$ cat src/rtl/issue_queue_select.sv
// Issue queue for one FU column: holds uops until both sources are woken, issues the oldest ready one.
// Latency: dispatch or wakeup at edge N can issue at cycle N+1; select is combinational from state.
// Backpressure: disp_ready drops when full or flushing; a selection waits in place for issue_ready.
module issue_queue_select #(
    parameter int NUM_ENTRIES = 8,
    parameter int TAG_W       = 6,
    parameter int PAYLOAD_W   = 64,
    parameter int NUM_WAKE    = 2
) (
    input  logic                             clk,
    input  logic                             rst,
    input  logic                             flush,
    input  logic                             disp_valid,
    output logic                             disp_ready,
    input  logic [PAYLOAD_W-1:0]             disp_payload,
    input  logic [TAG_W-1:0]                 disp_src1_tag,
    input  logic                             disp_src1_rdy,
    input  logic [TAG_W-1:0]                 disp_src2_tag,
    input  logic                             disp_src2_rdy,
    input  logic [NUM_WAKE-1:0]              wake_valid,
    input  logic [NUM_WAKE*TAG_W-1:0]        wake_tag,
    output logic                             issue_valid,
    input  logic                             issue_ready,
    output logic [PAYLOAD_W-1:0]             issue_payload,
    output logic [$clog2(NUM_ENTRIES):0]     occupancy
);
    localparam int IDX_W = $clog2(NUM_ENTRIES);
    localparam int OCC_W = IDX_W + 1;
    localparam logic [OCC_W-1:0] FULL_CNT = OCC_W'(NUM_ENTRIES);

    typedef struct packed {
        logic [TAG_W-1:0] tag;
        logic             rdy;
    } src_t;

    typedef struct packed {
        logic [PAYLOAD_W-1:0] payload;
        src_t                 src1;
        src_t                 src2;
    } entry_t;

    logic [NUM_ENTRIES-1:0] valid_q;
    entry_t                 entry_q [NUM_ENTRIES];
    // age_q[i][j] set means entry i is older than entry j
    logic [NUM_ENTRIES-1:0] age_q   [NUM_ENTRIES];

    logic [NUM_ENTRIES-1:0] cand;
    logic [NUM_ENTRIES-1:0] sel;
    logic [IDX_W-1:0]       free_idx;
    logic                   disp_fire;
    logic                   issue_fire;
    entry_t                 new_entry;

    function automatic logic tag_woken(input logic [NUM_WAKE-1:0]       wv,
                                       input logic [NUM_WAKE*TAG_W-1:0] wt,
                                       input logic [TAG_W-1:0]          tag);
        logic hit;
        hit = 1'b0;
        for (int k = 0; k < NUM_WAKE; k++) begin
            if (wv[k] && (wt[k*TAG_W +: TAG_W] == tag)) hit = 1'b1;
        end
        return hit;
    endfunction

    always_comb begin
        occupancy = '0;
        for (int i = 0; i < NUM_ENTRIES; i++) begin
            occupancy = occupancy + OCC_W'(valid_q[i]);
        end
    end

    assign disp_ready = (occupancy < FULL_CNT) && !flush;
    assign disp_fire  = disp_valid && disp_ready;

    always_comb begin
        free_idx = '0;
        for (int i = NUM_ENTRIES - 1; i >= 0; i--) begin
            if (!valid_q[i]) free_idx = IDX_W'(i);
        end
    end

    // An entry wins only if it is older than every other candidate.
    always_comb begin
        for (int i = 0; i < NUM_ENTRIES; i++) begin
            cand[i] = valid_q[i] && entry_q[i].src1.rdy && entry_q[i].src2.rdy;
        end
        for (int i = 0; i < NUM_ENTRIES; i++) begin
            sel[i] = cand[i];
            for (int j = 0; j < NUM_ENTRIES; j++) begin
                if ((j != i) && cand[j] && !age_q[i][j]) sel[i] = 1'b0;
            end
        end
    end

    assign issue_valid = |cand;
    assign issue_fire  = issue_valid && issue_ready;

    always_comb begin
        issue_payload = '0;
        for (int i = 0; i < NUM_ENTRIES; i++) begin
            if (sel[i]) issue_payload = issue_payload | entry_q[i].payload;
        end
    end

    // Wakeups landing in the dispatch cycle are folded into the new entry.
    always_comb begin
        new_entry.payload   = disp_payload;
        new_entry.src1.tag  = disp_src1_tag;
        new_entry.src1.rdy  = disp_src1_rdy | tag_woken(wake_valid, wake_tag, disp_src1_tag);
        new_entry.src2.tag  = disp_src2_tag;
        new_entry.src2.rdy  = disp_src2_rdy | tag_woken(wake_valid, wake_tag, disp_src2_tag);
    end

    always_ff @(posedge clk) begin
        if (rst) begin
            valid_q <= '0;
            for (int i = 0; i < NUM_ENTRIES; i++) age_q[i] <= '0;
        end else if (flush) begin
            valid_q <= '0;
        end else begin
            for (int i = 0; i < NUM_ENTRIES; i++) begin
                if (valid_q[i]) begin
                    if (tag_woken(wake_valid, wake_tag, entry_q[i].src1.tag))
                        entry_q[i].src1.rdy <= 1'b1;
                    if (tag_woken(wake_valid, wake_tag, entry_q[i].src2.tag))
                        entry_q[i].src2.rdy <= 1'b1;
                end
                if (issue_fire && sel[i]) valid_q[i] <= 1'b0;
            end
            if (disp_fire) begin
                valid_q[free_idx] <= 1'b1;
                entry_q[free_idx] <= new_entry;
                age_q[free_idx]   <= '0;
                for (int j = 0; j < NUM_ENTRIES; j++) begin
                    age_q[j][free_idx] <= valid_q[j];
                end
            end
        end
    end
endmodule

$ cat config.mk
export PLATFORM = asap7
export DESIGN_NAME = issue_queue_select
export DESIGN_NICKNAME = d
export VERILOG_FILES = /design/src/rtl/issue_queue_select.sv
export SDC_FILE = /design/constraint.sdc
export NUM_CORES = 1
export LEC_CHECK = 0
export ABC_AREA = 0
export BUFFER_PORTS_ARGS = -buffer_cell BUFx2_ASAP7_75t_R
export CORE_MARGIN = 1
export CORE_UTILIZATION = 55
export CORNER = WC
export DETAILED_ROUTE_END_ITERATION = 12
export GPL_ROUTABILITY_DRIVEN = 0
export PLACE_DENSITY = 0.78
export REMOVE_ABC_BUFFERS = 1
export SLEW_MARGIN = 40
export SYNTH_ARGS = -nofsm -noshare
export SYNTH_HDL_FRONTEND = slang
export SYNTH_SLANG_ARGS = --single-unit
$ cat constraint.sdc
# times in ps, capacitances in fF
create_clock -name clk -period 1510 [get_ports clk]
set_input_delay 75.5 -clock clk [delete_from_list [all_inputs] [get_ports clk]]
set_output_delay 75.5 -clock clk [all_outputs]
set_load 1 [all_outputs]
Word-level counts from Yosys, hierarchy flattened:

Memory sizes are Yosys's and may differ from the RTL's.
Index checks and enable logic that the tools add are counted.

* memories kept: 2
* memory bits (writable): 688
* bits in registers: 8
* output and inout port bits: 70
* input bits: 97

Memory list
* entry_q: depth 8, bits a word 78, rd ports 8, clocked after memory_dff 0, wr ports 9, line 43 `entry_t entry_q [NUM_ENTRIES];`
* age_q: depth 8, bits a word 8, rd ports 8, clocked after memory_dff 0, wr ports 9, line 45 `logic [NUM_ENTRIES-1:0] age_q [NUM_ENTRIES];`

* muxes and demuxes: 334
* reductions and logical operators: 179
* eq/ne operators: 44
* bitwise gates (word level): 266
* order comparisons: 3
* add/sub/neg operators: 7

Operator list (number)
* $mux 64: 8
* $or 64x64->64: 7
* $mux 1: 315
* $eq 6x6->1: 36
* $and 1x1->1: 128
* $logic_and 1x1->1: 120
* $or 1x1->1: 66
* $not 1->1: 64
* $logic_not 1->1: 57
* $eq 3x3->1 const B: 8
* $mux 3: 8
* $add 4x1->4: 4
* $mux 8: 2
* $or 8x8->8: 1
* $reduce_or 8->1: 1
* $add 3x1->4: 1
* $lt 3x4->1 const B: 1
* $lt 4x4->1 const B: 1
* $add 2x1->3: 1
* $demux 1 s3: 1
* $ge 3x1->1 const B: 1
* $add 1x1->2: 1
* $reduce_or 2->1: 1

Logic depth before layout (Yosys ltp):

Gate-level depths: netlist of run 1.
An unclocked memory read counts as a cell.

* depth after elaboration: 26
* depth in mapped cells: 14
* depth with buffers taken out: 12

Least setup slack after synthesis of run 1:

Ideal clock, no wire load.

* path type: register -> register
* from: register valid_q[3]
* to: memory entry_q[4][10] (netlist name)
* stages on the path, launching flop included: 14
* path slack: 697.9 ps
* period minus slack after synthesis: 812.1 ps
* data arrival time: 783.7 ps
* library setup time: 28.4 ps
* cell sequence: DFFHQNx1 -> FAx1 -> INVx1 -> FAx1 -> INVx1 -> FAx1 -> INVx1 -> OR4x2 -> INVx2 -> OR3x1 -> OR3x1 -> BUFx12f -> BUFx3 -> OA21x2

RTL lines
* from (decl): line 42 `logic [NUM_ENTRIES-1:0] valid_q;`
* from (signal assigned): line 116 `valid_q <= '0;`
* from (signal assigned): line 119 `valid_q <= '0;`
* from (signal, indexed assignment): line 128 `if (issue_fire && sel[i]) valid_q[i] <= 1'b0;`
* to (decl): line 43

==> impl_results.md, run 1 <==
* Status: completed
* Chip Width at 30.9 um
* Area of the multi-input gates at 229 sq um
* First-pass GRT wire length at 15500 um
* Total number of vias at 30.3k
* Slew Limit Fails at 0
* Critical Path Max Stage Delay at 136 ps
* DRT Wirelength at 10200 um
* PortBufs at 166
* Fin Clk Skew at 16.4 ps
* Register Area at 201 sq um
* Tot GR Track Use at 12.5%
* Initial DRC count at 670
* Ys async rst share at 0%
* Vias in the first global route at 28.2k
* Critical path arrival at 1209 ps
* Initial Utilization at 55.7%
* CP Capture Type: flop
* Synth Warn # at 1
* Placed cell areas at 469 sq um
* Startpoint class of the critical path: flop
* Largest net degree at the start of global routing at 82
* Avg WL per Cell at 2.78 um
* # rows at 106
* Sequential area share after synthesis at 43.5%
* CTS H-tree lvls at 2
* Vias per inst at 8.30
* Mapped Area at 461 sq um
* Slowest-stage cell, CP: DFFHQNx1
* CTS buffer count at 39
* CP Class: reg -> reg
* Longest Clk Path Bufs at 3
* # IOs at 167
* RSZ-0062 raised after global routing: false
* Post-route cell area at 496 sq um
* # DRC at 0
* Post-CTS sizing at 0
* Peak Freq at 0.923 GHz
* Dpl hpwl at 6680 um
* Synthesized area per cell at 0.143 sq um
* Mapped Cells at 3227
* MaxCap Viol Count at 0
* Final hold vios at 0
* CP Max Fanout at 28
* Cell Chain, Critical Path: FAx1 > INVx1 > FAx1 > INVx1 > FAx1 > INVx1 > OR4x2 > AND4x1 > BUFx2 > AND2x2 > BUFx6f > BUFx6f > BUFx3 > NOR2x1 > AO21x1
* First-pass DRT Iterations at 4
* WP data required at 1636 ps
* Final setup fails at 0
* Pwr per Cell Area at 1850 mW/mm^2
* Yosys cell types at 38
* Type of the most critical hold path: in -> reg
* Top delay family on crit path: buffers and inverters
* Die ar. at 958 sq um
* Gr ovfl total at 0
* CTS tree: built
* Main synth FF type: DFFHQNx1
* Filler Cells Inserted at 3817
* Num Clock Sinks at 688
* Antenna Nets Post-Route at 0
* N_diodes at 0
* Pleak at 6960 nW
* Maximum VDD drop at 1.05 mV
* Worst slew margin at 40.7%
* Crit share post-route at 71.7%
* Clk slew on worst S/H paths at 26 ps
* Core area at 827 sq um
* Clock Tree Root: BUFx8
* Ratio of cells with drive above 1 in the final layout at 31.0%
* Clk Latency, worst-skew pair at 141 ps
* Worst-Margin Slew at 190 ps
* Final nets at 3462
* Die height at 30.9 um
* Area Growth Syn to Fin at 7.72%
* Final min period at 1083 ps
* Buf/Inv on CP at 7
* WHS at 7.58 ps
* Yosys reg bits at 688
==> worst min-delay path, delay by kind of cell <==
kind                   cells  cell delay (ps)
buffers and inverters      2               60
AO/OA/AOI/OAI              1               35
==> per-layer routing <==
layer  wire length [um]  global-route usage [%]  share of wire, %
M2                 3660                    28.5                36
M3                 5130                    26.9                50
M4                 1120                    2.71                11
M5                  264                    2.35               2.6
M6                    2                       0             0.020
M7                    0                       0                 0
==> area by class of cell <==
cell class / count / share of cell area [%]
clock buffer: 57 / 2.93
inverter: 163 / 1.44
tap: 266 / 1.56
clock inverter: 13 / 0.396
timing repair buffer: 354 / 7.19
sequential: 688 / 40.4
multi-input combinational: 2115 / 46.1
==> cells in the mapped netlist, types with 3 or more instances <==
library cell / n / area share (%)
DFFHQNx1: 688 / 44
OA21x2: 341 / 7.6
NAND2x1: 338 / 6.4
AO21x1: 311 / 5.9
NOR2x1: 267 / 5.1
OAI22x1: 190 / 6.0
XOR2x2: 190 / 6.6
BUFx2: 181 / 2.9
INVx1: 162 / 1.5
OR3x1: 93 / 1.8
AND4x1: 74 / 1.6
AO221x1: 65 / 2.1
BUFx3: 43 / 0.82
AND2x2: 37 / 0.70
AND3x1: 36 / 0.68
AOI21x1: 30 / 0.76
XNOR2x2: 27 / 0.94
BUFx12f: 18 / 1.0
AOI211x1: 17 / 0.65
BUFx6f: 17 / 0.54
AO22x1: 15 / 0.43
OR4x1: 14 / 0.31
NOR3x1: 13 / 0.45
AO32x1: 12 / 0.30
OA22x2: 11 / 0.35
OA211x2: 8 / 0.20
OR2x2: 5 / 0.095
FAx1: 4 / 0.18
OAI21x1: 4 / 0.10
AOI22x1: 3 / 0.095
NAND3x1: 3 / 0.10
OR5x1: 3 / 0.076
==> what timing repair did <==
item                      CTS  global route
hold buffers               77             0
setup buffers               0             0
hold endpoints to repair  586             0
==> cells by family (layout without fill, tap and decap cells) <==
logic type	Yosys count	count (layout)	share of synthesized area (%)
buffers and inverters	424	587	6.84
XOR/XNOR	217	217	7.55
AND/OR/NAND/NOR	886	886	17.4
flip-flops	688	688	43.5
adder cells (fa/ha/maj)	4	4	0.177
AO/OA/AOI/OAI	1008	1008	24.5
==> flip-flops by register name, indices dropped and copies added, names as in the netlist <==
register,flops
entry_q,624
valid_q,8
age_q,56
==> final timing paths <==
kind / startpoint / to / slack (ps) / depth (start not counted)
max reg2reg: valid_q[1] / entry_q[1][64] / 427 / 15
min: disp_payload[40] / entry_q[2][54] / 8 / 3
min reg2reg: age_q[0][2] / age_q[0][2] / 76 / 1
max: valid_q[1] / entry_q[1][64] / 427 / 15
==> cells in the final DEF (no fill, tap or decap), types with 6 or more instances in the layout <==
master,instances
INVx1,161
AO22x1,15
XNOR2x2,27
DFFHQNx1,686
OA22x2,11
XOR2x2,190
OR3x1,93
AO221x1,65
NOR3x1,13
BUFx6f,24
AND4x1,74
OA211x2,8
BUFx4f,7
BUFx3,28
BUFx2,262
OAI22x1,190
AND2x2,37
AOI211x1,17
AO21x1,311
AND3x1,36
OR4x1,14
NOR2x1,267
BUFx8,7
NAND2x1,338
AOI21x1,30
OA21x2,341
BUFx16f,56
BUFx5,9
BUFx12,6
AO32x1,12
==> power by group <==
| group | switching, mW | internal (mW) | total (mW) |
|---|---|---|---|
| clock | 0.150 | 0.161 | 0.311 |
| sequential | 0.0252 | 0.470 | 0.498 |
| combinational | 0.0412 | 0.0616 | 0.107 |
==> through the flow <==
stage	utilization [%]	power, mW	TNS (ps)	std cells	worst slack, ps
3_3_place_gp	55.7	0.610	0	3442	420
3_5_place_dp	56.8	0.614	0	3487	421
2_1_floorplan	-	0.592	-68884	2966	-209
6_report	60.0	0.916	0	3656	427
5_1_grt	60.0	0.934	0	3656	401
4_1_cts	59.4	0.915	0	3634	409
Note: power is estimated with default switching activity, not from simulation.
==> inputs of run 2 (changes only) <==
ABC_AREA = 1   (was 0)
PLACE_DENSITY = 0.8   (was 0.78)
clock period = 955 ps   (was 1510 ps; I/O delays follow)
==> run 2 against run 1 <==
Synthesized area rose by 30%; routed wire length rose by 31%; die area rose by 28%; non-clock buffer count rose by 200; worst hold slack improved by 0.24 ps; critical path type unchanged; largest cell class unchanged; highest routed layer unchanged.
==> impl_results.md, run 2 <==
* Mapped Area at 600 sq um
* CTS tree: built
* Num Clock Sinks at 688
* Filler Cells Inserted at 5283
* Type of the most critical hold path: in -> reg
* Die ar. at 0.00123 sq mm
* Maximum VDD drop at 1.45 mV
* RSZ-0062 raised after global routing: false
* Worst-Margin Slew at 207 ps
* Antenna Nets Post-Route at 0
* Cell Count, Final, Fillers Out at 5396
* Area Growth Syn to Fin at 7.96%
* Final min period at 934 ps
* Tot GR Track Use at 12.9%
* Slew Limit Fails at 0
* Longest Clk Path Bufs at 3
* Largest Register: entry_q
* Pleak at 8070 nW
* CP Class: reg -> reg
* Final core occ at 59.6%
* Vias in the first global route at 37.0k
* Yosys cell types at 34
* Commonest non-fill, non-tap cell in the layout: NAND2x1
* Critical path arrival at 1053 ps
* # IOs at 167
* Clock Tree Root: BUFx8
* Commonest cells post-synth: 869 x NAND2x1, 710 x INVx1, 688 x DFFHQNx1
* Sw Pwr at 0.383 mW
* Commonest cells after routing, fill and taps aside: 869 x NAND2x1, 710 x INVx1, 688 x DFFHQNx1, 579 x NAND3x1, 445 x NOR2x1
* Fin Clk Skew at 16.8 ps
* Yosys top cell by area: DFFHQNx1
* Hold path start: disp_payload[2]
* Peak Freq at 1.07 GHz
* Mapped Cells at 4849
* Area of the multi-input gates at 338 sq um
* Startpoint class of the critical path: flop
* Core area at 0.00109 sq mm
* Initial DRC count at 767
* # DRC at 0
* WP data required at 1074 ps
* Most common cell in the netlist: NAND2x1
* Synthesized area per cell at 0.124 sq um
* Final setup fails at 0
* First-pass DRT Iterations at 6
* Synth Warn # at 1
* P_int at 1.11 mW
* Initial Utilization at 55.2%
* Top cells by area, synth: DFFHQNx1 33%, NAND3x1 15%, NAND2x1 13%
* Sequential power share at 51.3%
* Max reg flops at 624
* Dpl hpwl at 8940 um
* Gr ovfl total at 0
* CTS H-tree lvls at 2
* Setup crit start: valid_q[1]
* Status: completed
* Largest net degree at the start of global routing at 51
* Main synth FF type: DFFHQNx1
* Vias per inst at 7.43
* First-pass GRT wire length at 20200 um
* Post-Place Cells at 5100
* Register Area at 201 sq um
* Logic pwr share at 14.1%
* CP Capture Type: flop
* Largest registers: entry_q (624), age_q (56), valid_q (8)
* Avg WL per Cell at 2.46 um
* Crit share post-route at 97.8%
* Final hold vios at 0
* CTS buffer count at 40
* Final nets at 5161
* Yosys reg bits at 688
* N_diodes at 0
* # rows at 122
* Chip Width at 35.0 um
* DRT Wirelength at 13300 um
* Sequential area share after synthesis at 33.4%
* Clock power frac at 34.6%
* MaxCap Viol Count at 0
* WHS at 7.82 ps
* Pwr per Cell Area at 2320 mW/mm^2
* Worst slew margin at 35.3%
* Clk Latency, worst-skew pair at 144 ps
* Total number of vias at 40.1k
* Clk slew on worst S/H paths at 27 ps
* PortBufs at 166
* Reg2reg start: valid_q[1]
* Top cell type's share of synthesized area at 33.4%
* Die height at 35.0 um
* Net Sw Frac at 25.4%
* Ys async rst share at 0%
* CP Max Fanout at 20
* Ratio of cells with drive above 1 in the final layout at 17.0%
-- run 2: path summary, 6_finish.rpt --
path                     to  slack (ps)  cells past startpoint
max          entry_q[5][68]          21                     16
min          entry_q[2][16]           8                      4
max reg2reg  entry_q[5][68]          21                     16
min reg2reg  entry_q[4][16]          76                      1
-- run 2: logic make-up (layout without fill, tap and decap cells) --
kind of cell,count (synthesis),in the layout,synth area share [%]
simple gates,1995,1995,36.3
compound gates,918,918,16.1
buf+inv,1102,1343,10.2
fa+ha+maj,4,4,0.136
flops,688,688,33.4
xor+xnor,142,142,3.79
-- run 2: power groups by stage --
stage	clock, mW	combinational (mW)	sequential (mW)
3_3_place_gp	0	0.192	0.793
5_1_grt	0.541	0.221	0.773
2_1_floorplan	0	0.164	0.791
4_1_cts	0.521	0.209	0.772
6_report	0.520	0.212	0.772
3_5_place_dp	0	0.197	0.794
-- run 2: final cells by class --
class / instances / share of cell area (%)
multi-input combinational: 3059 / 52.2
timing repair buffer: 554 / 7.91
sequential: 688 / 31.0
tap: 306 / 1.38
clock inverter: 8 / 0.245
inverter: 717 / 4.88
clock buffer: 64 / 2.45
-- run 2: per-layer routing --
metal | global-route usage (%) | up-vias | wire length (um)
M2 | 29.0 | 21816 | 4460
M7 | 0 | - | 0
M1 | - | 15503 | -
M3 | 28.8 | 2513 | 6940
M4 | 2.08 | 240 | 1590
M5 | 1.96 | 2 | 300
M6 | 0 | 0 | 2
-- run 2: what timing repair did --
action	CTS	global route
setup endpoints to repair	0	42
hold buffers	192	13
hold endpoints to repair	616	25
resized for setup	0	0
setup buffers	0	1
-- run 2: worst max-delay path: stages (launching register included) --
cell and delay (ps):
DFFHQNx1 95, FAx1 115, INVx1 29, FAx1 89, INVx1 31, FAx1 89, BUFx3 43, NAND2x2 27
OAI21x1 32, NOR2x2 50, NAND2x2 47, INVx6 24, AND2x4 68, BUFx5 81, NAND2x1 24, NAND2x1 19
BUFx2 27
-- run 2: stage by stage --
| stage | instance area [sq um] | setup slack [ps] | power, mW | setup TNS [ps] |
|---|---|---|---|---|
| 2_1_floorplan | 570 | -1349 | 0.955 | -360006 |
| 3_3_place_gp | 604 | 41.8 | 0.985 | 0 |
| 3_5_place_dp | 613 | 33.7 | 0.991 | 0 |
| 4_1_cts | 644 | 8.31 | 1.50 | 0 |
| 5_1_grt | 648 | 2.74 | 1.54 | 0 |
| 6_report | 648 | 21.1 | 1.50 | 0 |
==> inputs of run 3 (changes only) <==
CORE_UTILIZATION = 50   (was 55)
PLACE_DENSITY = 0.74   (was 0.8)
==> run 3 against run 2 <==
Global-route usage is 1.1 points lower; first-iteration DRC count decreased by 28%; clock-buffer cell count unchanged; via count is essentially flat; non-clock buffer count up 30; register-to-register slack better by 12 ps; final area rose by 0.72%; sequential share of layout area down 0.22 points; core utilization is 5.1 points lower; critical path type unchanged; critical endpoint is now entry_q[0][19]; largest power group unchanged.
==> impl_results.md, run 3 (synthesis gave the netlist of run 2 again) <==
* CTS H-tree lvls at 2
* Pleak at 8220 nW
* Cell Chain, Critical Path: FAx1 > INVx1 > FAx1 > INVx1 > FAx1 > BUFx3 > NAND2x2 > OAI21x1 > NOR2x2 > NAND2x2 > INVx6 > NAND2x1 > BUFx2 > BUFx6f > NAND2x1 > OAI21x1
* Wire length on M4 at 1390 um
* First-pass GRT wire length at 20100 um
* PortBufs at 166
* MaxCap Viol Count at 0
* Post-Place Setup Slack at 28.4 ps
* Sequential power share at 50.8%
* Avg WL per Cell at 2.46 um
* Net Sw Frac at 25.2%
* Crit path top cell by count: FAx1
* Final setup margin at 32.9 ps
* CP Max Fanout at 34
* Maximum VDD drop at 1.30 mV
* Ratio of cells with drive above 1 in the final layout at 17.6%
* P_int at 1.13 mW
* Dpl hpwl at 9160 um
* DRT Wirelength at 13400 um
* WHS at 10.4 ps
* Gr ovfl total at 0
* Worst slew margin at 37.9%
* Critical Path Max Stage Delay at 96 ps
* M3 routed WL at 6790 um
* Die height at 36.6 um
* Vias in the first global route at 36.2k
* # IOs at 167
* Worst-Margin Slew at 199 ps
* Total number of vias at 40.1k
* Final core occ at 54.6%
* M2 WL at 4920 um
* Post-route cell area at 653 sq um
* Clock power frac at 35.3%
* Sw Pwr at 0.383 mW
* Antenna Nets Post-Route at 0
* Num Clock Sinks at 688
* CP Class: reg -> reg
* Core area at 0.00120 sq mm
* Largest Register: entry_q
* Die ar. at 0.00134 sq mm
* N_diodes at 0
* Chip Width at 36.6 um
* Final setup fails at 0
* Filler Cells Inserted at 5999
* Type of the most critical hold path: in -> reg
* Commonest non-fill, non-tap cell in the layout: NAND2x1
* # DRC at 0
* Area of the multi-input gates at 338 sq um
* Status: completed
* Peak Freq at 1.08 GHz
* Pwr per Cell Area at 2330 mW/mm^2
* Final hold vios at 0
* Commonest cells after routing, fill and taps aside: 869 x NAND2x1, 705 x INVx1, 688 x DFFHQNx1, 579 x NAND3x1, 445 x NOR2x1
* Largest registers: entry_q (624), age_q (56), valid_q (8)
* Initial DRC count at 550
* Logic pwr share at 13.9%
* Critical path arrival at 1030 ps
* Register Area at 201 sq um
* Final min period at 922 ps
* Area Growth Syn to Fin at 8.74%
* Longest Clk Path Bufs at 3
* Initial Utilization at 50.2%
* Top delay family on crit path: adder cells
* CTS tree: built
* CP Capture Type: flop
* CTS buffer count at 41
* Vias per inst at 7.36
* Slew Limit Fails at 0
* Slowest-stage cell, CP: FAx1
* # rows at 128
* Tot GR Track Use at 11.8%
* Clk Latency, worst-skew pair at 145 ps
* Buf/Inv on CP at 6
* Crit share post-route at 96.6%
* First-pass DRT Iterations at 6
* Placed cell areas at 615 sq um
* Fin Clk Skew at 15.1 ps
* Startpoint class of the critical path: flop
* Largest net degree at the start of global routing at 65
* Top sig layer: M6
* WP data required at 1063 ps
* Max reg flops at 624
* Final nets at 5192
* Clock Tree Root: BUFx8
* Clk slew on worst S/H paths at 26 ps
run 3: cell type report:
class	count	area share [%]
Clock buffer	64	2.54
Inverter	717	4.86
Timing Repair Buffer	584	8.42
Multi-Input combinational cell	3059	51.8
Clock inverter	10	0.201
Tap cell	321	1.43
Sequential cell	688	30.7
run 3: worst reg2reg max path, stage by stage, from the launching register on:
cell      delay [ps]
DFFHQNx1          92
FAx1              96
INVx1             32
FAx1              88
INVx1             30
FAx1              76
BUFx3             44
NAND2x2           20
OAI21x1           43
NOR2x2            49
NAND2x2           56
INVx6             34
NAND2x1           35
BUFx2             51
BUFx6f            65
NAND2x1           58
OAI21x1           17
run 3: path summary, 6_finish.rpt:
check	startpoint	endpoint	slack [ps]	depth (start not counted)
max	valid_q[1]	entry_q[0][19]	33	16
min	disp_payload[15]	entry_q[1][29]	10	4
min reg2reg	entry_q[6][61]	entry_q[6][61]	76	1
max reg2reg	valid_q[1]	entry_q[0][19]	33	16
run 3: timing repair:
item                       CTS  global route
gates resized for setup      0             1
setup buffers                0             3
hold endpoints to repair   631             1
setup endpoints to repair    0           279
hold buffers               201             1
run 3: through the flow:
step	std cells	power, mW	TNS (ps)
finish	5443	1.52	0
global route	5443	1.55	-4.77
CTS	5417	1.52	0
detailed placement	5142	0.991	0
global placement	5088	0.986	0
floorplan	4464	0.955	-360006
run 3: power groups by stage:
stage	Sequential (mW)	Clock (mW)	Combinational (mW)
2_1_floorplan	0.791	0	0.164
3_3_place_gp	0.793	0	0.193
3_5_place_dp	0.794	0	0.197
4_1_cts	0.772	0.538	0.209
5_1_grt	0.774	0.557	0.222
6_report	0.772	0.536	0.211
run 3: metal layers:
metal	GRT usage (%)	up-vias
M4	1.78	232
M7	0	-
M3	25.3	2236
M5	1.85	3
M1	-	15565
M6	0	0
M2	27.9	22025
